`src/rtl/irq_controller_pkg.sv`:
```
// Shared definitions for the priority interrupt controller: FSM encoding and
// default sizing constants.
package irq_controller_pkg;

    localparam int DEF_NUM_IRQ = 8;
    localparam int DEF_VEC_W   = 3;

    typedef enum logic [1:0] {
        ST_IDLE    = 2'd0,
        ST_REQ     = 2'd1,
        ST_SERVICE = 2'd2
    } irq_state_t;

endpackage

```
`src/rtl/irq_controller_if.sv`:
```
// Signal bundle between the interrupt controller, its device sources and the
// core. The controller uses the master view; sources and core use the slave view.
interface irq_controller_if #(
    parameter int NUM_IRQ = 8,
    parameter int VEC_W   = 3
);
    logic [NUM_IRQ-1:0] irq_src;
    logic               nmi_src;
    logic               cpu_busy;
    logic               ina;
    logic               eoi;
    logic               mask_we;
    logic [NUM_IRQ-1:0] mask_wdata;
    logic               interrupt_r;
    logic               NON_maskable_interrupt;
    logic [VEC_W-1:0]   irq_vector;
    logic               in_service;
    logic [NUM_IRQ-1:0] pending;
    logic [NUM_IRQ-1:0] mask;

    modport master (
        input  irq_src, nmi_src, cpu_busy, ina, eoi, mask_we, mask_wdata,
        output interrupt_r, NON_maskable_interrupt, irq_vector, in_service,
               pending, mask
    );

    modport slave (
        output irq_src, nmi_src, cpu_busy, ina, eoi, mask_we, mask_wdata,
        input  interrupt_r, NON_maskable_interrupt, irq_vector, in_service,
               pending, mask
    );
endinterface

```
`src/rtl/irq_controller_prio_enc.sv`:
```
// Find-first-set over the unmasked pending bits; index 0 has the highest priority.
module irq_prio_enc #(
    parameter int NUM_IRQ = 8,
    parameter int VEC_W   = 3
) (
    input  logic [NUM_IRQ-1:0] i_req,
    output logic               o_valid,
    output logic [VEC_W-1:0]   o_idx
);

    // NOTE: every output gets a default before the loop so no latch is inferred.
    always_comb begin
        o_valid = 1'b0;
        o_idx   = '0;
        // Scan downward so the lowest set index is the last one written.
        for (int i = NUM_IRQ - 1; i >= 0; i--) begin
            if (i_req[i]) begin
                o_valid = 1'b1;
                o_idx   = VEC_W'(i);
            end
        end
    end

endmodule

```
`src/rtl/irq_controller.sv`:
```
// Priority interrupt controller feeding the multi-cycle MIPS core: edge-latched
// maskable sources with a REQ/SERVICE handshake, plus an independent NMI path.
module irq_controller
    import irq_controller_pkg::*;
#(
    parameter int                 NUM_IRQ    = DEF_NUM_IRQ,
    parameter int                 VEC_W      = DEF_VEC_W,
    parameter logic [NUM_IRQ-1:0] MASK_RESET = '0
) (
    input  logic        clock,
    input  logic        reset_n,
    irq_controller_if.master bus
);

    irq_state_t         r_state;
    irq_state_t         w_state_nxt;
    logic [NUM_IRQ-1:0] r_irq_d;
    logic [NUM_IRQ-1:0] r_pending;
    logic [NUM_IRQ-1:0] r_mask;
    logic [VEC_W-1:0]   r_vec;
    logic               r_nmi_d;
    logic               r_nmi_pending;

    logic [NUM_IRQ-1:0] w_irq_edge;
    logic [NUM_IRQ-1:0] w_clr;
    logic [NUM_IRQ-1:0] w_cand_req;
    logic [VEC_W-1:0]   w_cand_idx;
    logic [VEC_W-1:0]   w_vec_nxt;
    logic               w_cand_valid;
    logic               w_nmi_edge;
    logic               w_irq_ack;

    assign w_irq_edge = bus.irq_src & ~r_irq_d;
    assign w_nmi_edge = bus.nmi_src & ~r_nmi_d;
    assign w_cand_req = r_pending & ~r_mask;

    irq_prio_enc #(
        .NUM_IRQ (NUM_IRQ),
        .VEC_W   (VEC_W)
    ) u_prio_enc (
        .i_req   (w_cand_req),
        .o_valid (w_cand_valid),
        .o_idx   (w_cand_idx)
    );

    // While the NMI is raised it owns every ina, so the maskable FSM never sees it.
    always_comb begin
        w_state_nxt = r_state;
        w_vec_nxt   = r_vec;
        w_irq_ack   = 1'b0;
        case (r_state)
            ST_IDLE: begin
                if (w_cand_valid && !bus.cpu_busy && !r_nmi_pending) begin
                    w_state_nxt = ST_REQ;
                    w_vec_nxt   = w_cand_idx;
                end
            end
            ST_REQ: begin
                if (bus.ina && !r_nmi_pending) begin
                    w_irq_ack   = 1'b1;
                    w_state_nxt = ST_SERVICE;
                end else if (r_mask[r_vec]) begin
                    w_state_nxt = ST_IDLE;
                end
            end
            ST_SERVICE: begin
                if (bus.eoi) begin
                    w_state_nxt = ST_IDLE;
                end
            end
            default: w_state_nxt = ST_IDLE;
        endcase
    end

    assign w_clr = w_irq_ack ? (NUM_IRQ'(1) << r_vec) : '0;

    // NOTE: all state uses non-blocking assignment so every register samples pre-edge values.
    always_ff @(posedge clock or negedge reset_n) begin
        if (!reset_n) begin
            r_state       <= ST_IDLE;
            r_irq_d       <= '0;
            r_pending     <= '0;
            r_mask        <= MASK_RESET;
            r_vec         <= '0;
            r_nmi_d       <= 1'b0;
            r_nmi_pending <= 1'b0;
        end else begin
            r_state       <= w_state_nxt;
            r_vec         <= w_vec_nxt;
            r_irq_d       <= bus.irq_src;
            r_nmi_d       <= bus.nmi_src;
            // A fresh edge on the bit being acknowledged survives the clear.
            r_pending     <= (r_pending & ~w_clr) | w_irq_edge;
            r_nmi_pending <= w_nmi_edge | (r_nmi_pending & ~bus.ina);
            if (bus.mask_we) begin
                r_mask <= bus.mask_wdata;
            end
        end
    end

    assign bus.interrupt_r            = (r_state == ST_REQ);
    assign bus.in_service             = (r_state == ST_SERVICE);
    assign bus.NON_maskable_interrupt = r_nmi_pending;
    assign bus.irq_vector             = r_vec;
    assign bus.pending                = r_pending;
    assign bus.mask                   = r_mask;

endmodule
```
`src/flat_wrapper.sv`:
```
// flat-port wrapper written by rule: the top's interface ports become plain ports
module irq_controller_flat import irq_controller_pkg::*;
#(
    parameter int                 NUM_IRQ    = DEF_NUM_IRQ,
    parameter int                 VEC_W      = DEF_VEC_W,
    parameter logic [NUM_IRQ-1:0] MASK_RESET = '0
)
  (clock, reset_n, bus_irq_src, bus_nmi_src, bus_cpu_busy, bus_ina, bus_eoi, bus_mask_we, bus_mask_wdata, bus_interrupt_r, bus_NON_maskable_interrupt, bus_irq_vector, bus_in_service, bus_pending, bus_mask);
  irq_controller_if #(.NUM_IRQ(NUM_IRQ), .VEC_W(VEC_W)) bus_i ();
  input  logic clock;
  input  logic reset_n;
  input wire logic [$bits(bus_i.irq_src)-1:0] bus_irq_src;
  input wire logic [$bits(bus_i.nmi_src)-1:0] bus_nmi_src;
  input wire logic [$bits(bus_i.cpu_busy)-1:0] bus_cpu_busy;
  input wire logic [$bits(bus_i.ina)-1:0] bus_ina;
  input wire logic [$bits(bus_i.eoi)-1:0] bus_eoi;
  input wire logic [$bits(bus_i.mask_we)-1:0] bus_mask_we;
  input wire logic [$bits(bus_i.mask_wdata)-1:0] bus_mask_wdata;
  output wire logic [$bits(bus_i.interrupt_r)-1:0] bus_interrupt_r;
  output wire logic [$bits(bus_i.NON_maskable_interrupt)-1:0] bus_NON_maskable_interrupt;
  output wire logic [$bits(bus_i.irq_vector)-1:0] bus_irq_vector;
  output wire logic [$bits(bus_i.in_service)-1:0] bus_in_service;
  output wire logic [$bits(bus_i.pending)-1:0] bus_pending;
  output wire logic [$bits(bus_i.mask)-1:0] bus_mask;
  assign bus_i.irq_src = bus_irq_src;
  assign bus_i.nmi_src = bus_nmi_src;
  assign bus_i.cpu_busy = bus_cpu_busy;
  assign bus_i.ina = bus_ina;
  assign bus_i.eoi = bus_eoi;
  assign bus_i.mask_we = bus_mask_we;
  assign bus_i.mask_wdata = bus_mask_wdata;
  assign bus_interrupt_r = bus_i.interrupt_r;
  assign bus_NON_maskable_interrupt = bus_i.NON_maskable_interrupt;
  assign bus_irq_vector = bus_i.irq_vector;
  assign bus_in_service = bus_i.in_service;
  assign bus_pending = bus_i.pending;
  assign bus_mask = bus_i.mask;
  irq_controller #(.NUM_IRQ(NUM_IRQ), .VEC_W(VEC_W), .MASK_RESET(MASK_RESET)) u_core (.clock(clock), .reset_n(reset_n), .bus(bus_i));
endmodule
```
`config.mk`:
```
export PLATFORM = asap7
export DESIGN_NAME = irq_controller_flat
export DESIGN_NICKNAME = d
export VERILOG_FILES = /design/src/rtl/irq_controller_pkg.sv /design/src/rtl/irq_controller_if.sv /design/src/rtl/irq_controller_prio_enc.sv /design/src/rtl/irq_controller.sv /design/src/flat_wrapper.sv
export SDC_FILE = /design/constraint.sdc
export NUM_CORES = 1
export LEC_CHECK = 0
export ABC_AREA = 1
export BUFFER_PORTS_ARGS = -buffer_cell BUFx2_ASAP7_75t_R
export CAP_MARGIN = 20
export CORE_MARGIN = 1.2
export CORE_UTILIZATION = 55
export CORNER = TC
export CTS_BUF_LIST = BUFx4_ASAP7_75t_R BUFx8_ASAP7_75t_R
export DETAILED_ROUTE_END_ITERATION = 7
export GPL_TIMING_DRIVEN = 0
export HOLD_SLACK_MARGIN = 8.0
export MAX_ROUTING_LAYER = M5
export PLACE_DENSITY = 0.89
export SLEW_MARGIN = 20
export SYNTH_ARGS = -nofsm -noshare
export SYNTH_HDL_FRONTEND = slang
export SYNTH_SLANG_ARGS = --single-unit
```
`constraint.sdc`:
```
# times in ps, capacitances in fF
create_clock -name clock -period 270 [get_ports clock]
set_input_delay 54 -clock clock [delete_from_list [all_inputs] [get_ports clock]]
set_output_delay 54 -clock clock [all_outputs]
set_load 3 [all_outputs]
```
==> Flow_metrics.wiki, run 1 <==
{| class="wikitable"
! Metric !! Value
|-
| Run status || complete, no violations
|-
| Worst-case clock skew || 2.95 ps
|-
| Vias per std cell || 5.54
|-
| TritonCTS clock tree || done
|-
| TritonCTS Buffers || 5
|-
| H-tree Lvls || 2
|-
| # placed instances || 274
|-
| Die extent in y || 8.90 um
|-
| Iteration-0 DRC count of the detailed router || 21
|-
| M4 GRT Util || 2.52%
|-
| Final Critical Period || 244 ps
|-
| Share of the yosys chip area belonging to registers || 50.5%
|-
| CTS Root Buffer Type || BUFx4
|-
| Post-layout nets || 267
|-
| Number of pins exceeding their max-slew limit in the final report || 0
|-
| Largest vdd supply drop || 4.65 mV
|-
| Row Count || 23
|-
| Share of post-route cells with drive strength above 1 || 38.0%
|-
| Worst Setup Slack post-DPL || 30.6 ps
|-
| Total global-route track usage || 9.35%
|-
| Synthesis Warnings || 1
|-
| Number of buffers inserted by port buffering || 43
|-
| Number of top-level pins || 45
|-
| Commonest cells after routing, fill and taps aside || BUFx2 (54), DFFASRHQNx1 (31), TIEHIx1 (31)
|-
| Mapped Area || 23.3 um2
|-
| Antenna viol nets, final || 0
|-
| Worst Path Arrival || 190 ps
|-
| Type of the most critical hold path || in -> reg
|-
| CTS resizes || 0
|-
| Antenna diode instance count || 0
|-
| Flops & latches, synth || 31
|-
| Die width || 8.90 um
|-
| Largest net degree at the start of global routing || 32
|-
| Reported max-cap violation count || 0
|-
| Most common library cell in the layout ignoring fill and taps || BUFx2
|-
| Average size of a mapped cell || 0.150 um2
|-
| Number of failing hold endpoints at the final stage || 0
|-
| Clock latency at the later pin of the worst-skew pair || 54 ps
|-
| Final setup slack of the worst path || 25.7 ps
|-
| Core box area || 39.9 um2
|-
| Standby leakage power || 20.7 nW
|-
| Post-CTS repair timing setup buffer count || 0
|-
| Fillers || 206
|-
| Type of the worst setup path || reg -> out
|-
| Setup repair after global routing missed its margin || false
|-
| Setup TNS || 0 ps
|-
| GR Layer Usage M2 || 15.5%
|-
| Critical Path RT || 216 ps
|-
| Number of hold-repair buffers added at the cts stage || 9
|-
| Non-Filler Instances || 291
|-
| Overall via count from detail_route || 1,612
|-
| Areal power density over the cells || 14,000 mW/mm2
|-
| Crit. End Element || output pin
|-
| Fmax || 4090 MHz
|-
| Number of distinct library cells after synthesis || 21
|-
| Area grow syn2layout || 31.0%
|-
| Most heavily used metal layer in global routing || M2
|-
| Placed cell area || 29.0 um2
|-
| Overflow left after global routing || 0
|-
| Largest fanout on the critical path || 4
|-
| Post-detailed-placement half-perimeter wirelength || 356 um
|-
| Total Routed Length || 427 um
|-
| Rel. slew slack || 58.8%
|-
| WL/cell || 1.47 um
|-
| Slew of the pin with the lowest slew margin || 132 ps
|-
| Drt first pass iters || 2
|-
| GRT M3 Usage || 14.4%
|-
| Final weighted congestion of routability-driven global placement || 0.597
|-
| Final setup vio count || 0
|-
| Final std cell area, no fill || 30.5 um2
|-
| Global-route wire length before repair || 722 um
|-
| Cell count after synthesis || 155
|-
| Category of the worst setup path launch point || flip-flop
|-
| Clock transition at the register clock pins on the worst setup and hold paths after CTS || 19 ps
|-
| Effective utilization at floorplan || 58.3%
|-
| # DRC || 0
|-
| Area enclosed by the die boundary || 79.2 um2
|-
| Number of buffers on the longest clock path || 2
|-
| Vias in the first global route || 1,588
|-
| Total number of clock tree sinks || 31
|-
| Share of the clock period used by the worst path after layout || 90.5%
|}
logic make-up (layout without fill, tap and decap cells):
| kind of cell | after synthesis | in the layout | share of synthesized area (%) |
|---|---|---|---|
| AND/OR/NAND/NOR | 45 | 45 | 20.9 |
| flip-flops | 31 | 31 | 50.5 |
| buffers and inverters | 35 | 95 | 8.28 |
| other | 1 | 31 | 0.188 |
| AO/OA/AOI/OAI | 43 | 43 | 20.1 |
layout make-up:
class                           instances  area [um2]  share of cell area, %
Multi-Input combinational cell         88        9.54                   31.3
Inverter                               33        1.78                   5.84
Tie cell                               31        1.36                   4.45
Clock buffer                            7       0.714                   2.34
Tap cell                               46        1.34                   4.40
Buffer                                  2       0.146                  0.478
Clock inverter                          1      0.0583                  0.191
Sequential cell                        31        11.8                   38.6
Timing Repair Buffer                   52        3.79                   12.4
metrics by stage:
stage	utilization, %	hold WS (ps)	power (mW)
2_1_floorplan	-	32.8	0.295
3_3_place_gp	72.8	60.3	0.333
3_5_place_dp	72.8	60.6	0.336
4_1_cts	76.4	17.5	0.428
5_1_grt	76.4	15.6	0.444
6_report	76.4	18.1	0.426
flip-flops by register name, summed over array words and instances, names as in the netlist:
signal,flops
u_core.r_nmi_d,1
u_core.bus.pending,8
u_core.r_state,2
u_core.bus.NON_maskable_interrupt,1
u_core.bus.irq_vector,3
u_core.r_irq_d,8
u_core.bus.mask,8
cells in the mapped netlist:
library cell / count / area (um2)
INVx3: 3 / 0.219
AO22x1: 1 / 0.131
OR4x1: 2 / 0.204
AO21x1: 16 / 1.40
INVx2: 5 / 0.292
NAND2x1: 11 / 0.962
BUFx2: 2 / 0.146
TIEHIx1: 1 / 0.0437
AO32x1: 1 / 0.117
INVx1: 21 / 0.919
OAI21x1: 6 / 0.700
OA21x2: 3 / 0.306
DFFASRHQNx1: 31 / 11.8
NAND3x1: 2 / 0.321
AND2x2: 3 / 0.262
NOR2x2: 3 / 0.437
AOI21x1: 11 / 1.28
INVx4: 4 / 0.350
NOR2x1: 14 / 1.22
NAND2x2: 10 / 1.46
OAI22x1: 5 / 0.729
metal layers:
metal / wire (um) / part of all wire, %
M3: 211 / 49
M7: 0 / 0
M6: 0 / 0
M5: 24 / 5.6
M2: 160 / 37
M4: 31 / 7.3
worst paths after layout:
kind                       slack (ps)               start  depth (start not counted)                       end
max in group asynchronous         220             reset_n                          1     u_core.bus.pending[3]
min reg2reg                        59   u_core.r_irq_d[4]                          1     u_core.bus.pending[4]
min                                18      bus_irq_src[2]                          2         u_core.r_irq_d[2]
max reg2reg                        30  u_core.bus.mask[3]                          7  u_core.bus.irq_vector[2]
min in group asynchronous          20             reset_n                          1  u_core.bus.irq_vector[0]
max                                26  u_core.bus.mask[6]                          2               bus_mask[6]
worst max-delay path, stage by stage, from the launching register on:
cell and delay, ps:
DFFASRHQNx1 82, INVx1 25, BUFx2 29
report_power, final:
group          switching [mW]  total [mW]  internal [mW]
combinational           0.109       0.174         0.0644
clock                  0.0439      0.0912         0.0473
sequential             0.0241       0.161          0.136
total                   0.178       0.426          0.248
Note: power is estimated with default switching activity, not from simulation.
==> inputs of run 2 (changes only) <==
CORE_UTILIZATION = 54   (was 55)
CTS_BUF_LIST = default   (was BUFx4_ASAP7_75t_R BUFx8_ASAP7_75t_R)
PLACE_DENSITY = 0.87   (was 0.89)
clock period = 260 ps   (was 270 ps; I/O delays follow)
==> Flow_metrics.wiki, run 2 (synthesis results as in run 1) <==
{| class="wikitable"
! Metric !! Value
|-
| Row Count || 23
|-
| Critical path endpoint || bus_irq_vector[2]
|-
| H-tree Lvls || 2
|-
| Category of the worst setup path launch point || flip-flop
|-
| Fmax || 4150 MHz
|-
| Number of hold-repair buffers added at the cts stage || 9
|-
| Destination of the worst register-to-register timing path || u_core.bus.irq_vector[2]
|-
| Global-route wire length before repair || 730 um
|-
| Reg-to-reg slack, setup || 20 ps
|-
| Area grow syn2layout || 30.8%
|-
| Post-detailed-placement half-perimeter wirelength || 370 um
|-
| Total global-route track usage || 9.59%
|-
| Share of the clock period used by the worst path after layout || 92.6%
|-
| TritonCTS clock tree || done
|-
| Fillers || 217
|-
| Total M4 wirelength after detailed routing || 37 um
|-
| Vias in the first global route || 1,619
|-
| Setup repair after global routing missed its margin || false
|-
| Antenna diode instance count || 0
|-
| Wire length on M3 || 215 um
|-
| Areal power density over the cells || 14,300 mW/mm2
|-
| Reported max-cap violation count || 0
|-
| Clock transition at the register clock pins on the worst setup and hold paths after CTS || 29 ps
|-
| Total Routed Length || 439 um
|-
| Effective utilization at floorplan || 57.8%
|-
| Commonest cells after routing, fill and taps aside || BUFx2 (61), DFFASRHQNx1 (31), TIEHIx1 (31)
|-
| Total power after layout || 0.435 mW
|-
| Final Critical Period || 241 ps
|-
| Clock latency at the later pin of the worst-skew pair || 50 ps
|-
| Number of buffers on the longest clock path || 2
|-
| Largest stage delay on the critical path || 85 ps
|-
| Post-CTS repair timing setup buffer count || 0
|-
| Slew of the pin with the lowest slew margin || 140 ps
|-
| Critical path origin || u_core.bus.irq_vector[2]
|-
| Drt first pass iters || 2
|-
| Number of failing hold endpoints at the final stage || 0
|-
| Critical Path RT || 208 ps
|-
| Rel. slew slack || 56.3%
|-
| Share of post-route cells with drive strength above 1 || 38.0%
|-
| Length of routed wiring on M2 || 156 um
|-
| Die width || 8.96 um
|-
| Final setup vio count || 0
|-
| Slowest cell on crit path || DFFASRHQNx1
|-
| CTS Root Buffer Type || BUFx2
|-
| Largest fanout on the critical path || 4
|-
| Antenna viol nets, final || 0
|-
| Standby leakage power || 20.6 nW
|-
| Setup TNS || 0 ps
|-
| Overall via count from detail_route || 1,619
|-
| Overflow left after global routing || 0
|-
| Final weighted congestion of routability-driven global placement || 0.607
|-
| # DRC || 0
|-
| CTS resizes || 0
|-
| Worst Path Arrival || 189 ps
|-
| TritonCTS Buffers || 5
|-
| Largest net degree at the start of global routing || 32
|-
| Die extent in y || 8.96 um
|-
| Worst reg-to-reg path cell count || 7
|-
| Core box area || 40.2 um2
|-
| Area enclosed by the die boundary || 80.3 um2
|-
| Worst-case clock skew || 4.37 ps
|-
| Type of the worst setup path || reg -> out
|-
| Iteration-0 DRC count of the detailed router || 8
|-
| Most common library cell in the layout ignoring fill and taps || BUFx2
|-
| Crit-path cells || INVx2, BUFx2
|-
| Number of pins exceeding their max-slew limit in the final report || 0
|-
| Type of the most critical hold path || in -> reg
|-
| Vias per std cell || 5.56
|-
| Run status || complete, no violations
|-
| Total number of clock tree sinks || 31
|-
| Worst flop-to-flop path startpoint || u_core.bus.mask[4]
|-
| Post-layout nets || 267
|-
| Crit. End Element || output pin
|-
| WL/cell || 1.51 um
|-
| Number of buffers inserted by port buffering || 43
|-
| Largest vdd supply drop || 4.46 mV
|-
| Number of top-level pins || 45
|}
[run 2: cell count changes in the layout (fill, tap and decap cells not counted)]
cell and delta:
BUFx2 +7, INVx2 -1, BUFx4 -7, BUFx10 +1
[run 2: power breakdown]
part / switching [mW] / internal (mW) / leakage (nW) / total [mW]
clock network: 0.0454 / 0.0430 / 0.784 / 0.0884
logic: 0.114 / 0.0669 / 14.2 / 0.181
registers: 0.0248 / 0.141 / 5.61 / 0.166
[run 2: how the worst min path moves through the flow]
| stage | slack, ps | cells after the start | start | end |
|---|---|---|---|---|
| 2_1_floorplan | 31 | 0 | reset_n | u_core.bus.NON_maskable_interrupt |
| 3_5_place_dp | 59 | 1 | bus_irq_src[0] | u_core.r_irq_d[0] |
| 3_3_place_gp | 58 | 1 | bus_irq_src[0] | u_core.r_irq_d[0] |
| 6_report | 16 | 2 | bus_irq_src[4] | u_core.r_irq_d[4] |
| 5_1_grt | 12 | 2 | bus_irq_src[6] | u_core.r_irq_d[6] |
| 4_1_cts | 15 | 2 | bus_irq_src[6] | u_core.r_irq_d[6] |
[run 2: final cells by class]
type | instances | area [um2] | area share, %
flip-flops and latches | 31 | 11.8 | 38.6
multi-input cells | 88 | 9.54 | 31.4
repair buffers | 52 | 3.79 | 12.5
inverters | 33 | 1.78 | 5.85
tie cells | 31 | 1.36 | 4.46
well taps | 46 | 1.34 | 4.41
clock buffers | 8 | 0.714 | 2.35
plain buffers | 2 | 0.146 | 0.479
[run 2: worst max-delay path, delay by kind of cell (launching register included)]
kind     cells  cell delay, ps
buf+inv      2              54
flops        1              85
[run 2: layer usage]
| layer | global-route usage, % | part of all wire (%) | up-vias |
|---|---|---|---|
| M1 | - | - | 632 |
| M2 | 14.8 | 36 | 854 |
| M3 | 14.6 | 49 | 95 |
| M4 | 3.34 | 8.4 | 38 |
| M5 | 3.26 | 6.8 | 0 |
| M6 | - | 0 | 0 |
| M7 | - | 0 | - |
[run 2: through the flow]
step                instance area [um2]  instances  utilization (%)  worst slack, ps  hold WS, ps
global placement                   29.0        274             72.2             23.8         58.4
finish                             30.4        291             75.6             19.3         16.1
floorplan                          24.6        185                -             33.4         30.8
global route                       30.4        291             75.6             10.7         11.8
CTS                                30.4        291             75.6             17.8         15.3
detailed placement                 29.0        274             72.2             23.1         58.5
==> inputs of run 3 (changes only) <==
ABC_AREA = 0   (was 1)
CORE_UTILIZATION = 53   (was 54)
==> Flow_metrics.wiki, run 3 <==
{| class="wikitable"
! Metric !! Value
|-
| Fmax || 4130 MHz
|-
| Largest vdd supply drop || 5.50 mV
|-
| Clock transition at the register clock pins on the worst setup and hold paths after CTS || 30 ps
|-
| Slowest cell on crit path || DFFASRHQNx1
|-
| Average size of a mapped cell || 0.156 um2
|-
| Mapped Area || 21.7 um2
|-
| Dominant delay contributor by cell family on the critical path || flip-flops
|-
| Share of the core filled with cells || 74.3%
|-
| Total Routed Length || 440 um
|-
| NetSw || 0.175 mW
|-
| Internal || 0.300 mW
|-
| Areal power density over the cells || 16,300 mW/mm2
|-
| Total global-route track usage || 9.87%
|-
| Run status || complete, no violations
|-
| Share of post-route cells with drive strength above 1 || 42.4%
|-
| # DRC || 0
|-
| Total number of clock tree sinks || 31
|-
| Largest net degree at the start of global routing || 32
|-
| Leading post-synthesis cells by instance count || DFFASRHQNx1 (31), AO21x1 (19), INVx1 (14)
|-
| H-tree Lvls || 2
|-
| Combinational share of power || 39.3%
|-
| Crit. End Element || output pin
|-
| Standby leakage power || 20.1 nW
|-
| Most common cell in the netlist || DFFASRHQNx1
|-
| Synth async-reset ratio || 100%
|-
| Number of failing hold endpoints at the final stage || 0
|-
| Area enclosed by the die boundary || 77.5 um2
|-
| Row Count || 23
|-
| Final Critical Period || 242 ps
|-
| Overall via count from detail_route || 1,580
|-
| Vias per std cell || 5.75
|-
| Share of the yosys chip area belonging to registers || 54.1%
|-
| Core box area || 39.2 um2
|-
| Crit path buffers/inverters || 2
|-
| GR Layer Usage M2 || 15.9%
|-
| Number of buffers inserted by port buffering || 43
|-
| Number of pins exceeding their max-slew limit in the final report || 0
|-
| Iteration-0 DRC count of the detailed router || 48
|-
| Final weighted congestion of routability-driven global placement || 0.550
|-
| TritonCTS clock tree || done
|-
| Die width || 8.80 um
|-
| Sequential cell fraction of total power || 36.5%
|-
| Synthesis Warnings || 1
|-
| Type of the worst setup path || reg -> out
|-
| Primary FF master, synth || DFFASRHQNx1
|-
| Largest stage delay on the critical path || 67 ps
|-
| Share of the clock period used by the worst path after layout || 93.2%
|-
| Post-layout nets || 251
|-
| Rel. slew slack || 57.0%
|-
| Clock power share || 24.2%
|-
| Reported max-cap violation count || 0
|-
| Number of buffers on the longest clock path || 2
|-
| Number of distinct library cells after synthesis || 27
|-
| Type of the most critical hold path || in -> reg
|-
| Antenna viol nets, final || 0
|-
| Critical Path RT || 208 ps
|-
| Category of the worst setup path launch point || flip-flop
|-
| Slew of the pin with the lowest slew margin || 137 ps
|-
| TritonCTS Buffers || 5
|-
| Area grow syn2layout || 34.2%
|-
| Vias in the first global route || 1,591
|-
| GRT M3 Usage || 14.9%
|-
| Flops & latches, synth || 31
|-
| Number of top-level pins || 45
|-
| Antenna diode instance count || 0
|-
| Cell count after synthesis || 139
|-
| WL/cell || 1.60 um
|-
| Drt first pass iters || 2
|-
| Cell types occupying the most area after synthesis || DFFASRHQNx1 (54%), AO21x1 (7.7%), AOI21x1 (6.4%), NOR2x1 (4.0%), AND2x2 (2.8%)
|-
| CTS Root Buffer Type || BUFx2
|-
| Effective utilization at floorplan || 55.4%
|-
| Overflow left after global routing || 0
|-
| Setup repair after global routing missed its margin || false
|-
| Most heavily used metal layer in global routing || M2
|-
| Commonest cells after routing, fill and taps aside || BUFx2 (59), DFFASRHQNx1 (31), TIEHIx1 (31)
|-
| M4 GRT Util || 3.20%
|-
| Largest fanout on the critical path || 4
|-
| Area share of the leading cell type in the synthesized netlist || 54.1%
|-
| Worst Path Arrival || 190 ps
|-
| Post-detailed-placement half-perimeter wirelength || 350 um
|-
| Dominant cell type by area after synthesis || DFFASRHQNx1
|-
| Setup TNS || 0 ps
|-
| Fraction of power spent switching nets || 36.8%
|-
| Clock latency at the later pin of the worst-skew pair || 50 ps
|-
| Post-CTS repair timing setup buffer count || 0
|-
| Final setup vio count || 0
|-
| Worst-case clock skew || 3.98 ps
|-
| Global-route wire length before repair || 735 um
|-
| Die extent in y || 8.80 um
|-
| Crit-path cells || INVx1, NOR2x1, BUFx2
|-
| Most common library cell in the layout ignoring fill and taps || BUFx2
|}
## run 3: cell types whose count changed in the layout (fill, tap and decap cells not counted), moves of 5 or more
cell | previous run | this run
OAI21x1 | 6 | 0
INVx1 | 21 | 14
NAND2x2 | 10 | 0
NAND2x1 | 11 | 3
OAI22x1 | 5 | 0
## run 3: area by class of cell
| cell class | count | area, um2 |
|---|---|---|
| Tie cell | 31 | 1.36 |
| Fill cell | 204 | 10.1 |
| Clock buffer | 8 | 0.977 |
| Sequential cell | 31 | 11.8 |
| Multi-Input combinational cell | 78 | 8.24 |
| Timing Repair Buffer | 52 | 3.79 |
| Tap cell | 46 | 1.34 |
| Inverter | 26 | 1.46 |
| Buffer | 3 | 0.233 |
## run 3: metal layers
layer  share of wire [%]  wire [um]
M2                    36        157
M3                    48        213
M4                   9.5         42
M5                   6.1         27
M6                     0          0
M7                     0          0
## run 3: stage by stage
step	instance area, um2	std cells	setup slack [ps]	power (mW)	hold WS (ps)
floorplan	23.0	169	50.5	0.316	30.8
global placement	27.5	258	48.2	0.359	58.4
detailed placement	27.5	258	46.6	0.362	58.6
CTS	29.1	275	18.2	0.476	14.6
global route	29.1	275	8.00	0.492	11.5
finish	29.1	275	17.8	0.475	15.7
## run 3: repair_timing
item                                    CTS  global route
hold buffers                              9             0
resized for setup                         0             0
endpoints found under the hold margin     9             0
endpoints found under the setup margin    0             0
## run 3: path summary, 6_finish.rpt
path	start	endpoint	slack [ps]	depth (start not counted)
worst max-delay path	u_core.r_state[1]	bus_interrupt_r	18	3
min in group asynchronous	reset_n	u_core.r_state[0]	16	1
worst min register to register	u_core.r_irq_d[0]	u_core.bus.pending[0]	59	1
worst max register to register	u_core.bus.mask[3]	u_core.r_state[0]	40	4
worst min-delay path	bus_irq_src[4]	u_core.r_irq_d[4]	16	2
max in group asynchronous	reset_n	u_core.bus.mask[5]	207	1
## run 3: cell families after synthesis
logic type | Yosys count | share of synthesized area (%)
other | 1 | 0.201
and+or+nand+nor | 28 | 11.9
buffers and inverters | 29 | 7.79
DFF | 31 | 54.1
AOI/OAI and AO/OA | 50 | 26.0
## run 3: power by group through the flow
stage          logic [mW]  clock network, mW  registers [mW]
2_1_floorplan       0.143                  0           0.174
3_3_place_gp        0.183                  0           0.177
3_5_place_dp        0.185                  0           0.177
4_1_cts             0.187              0.116           0.173
5_1_grt             0.197              0.120           0.175
6_report            0.187              0.115           0.173
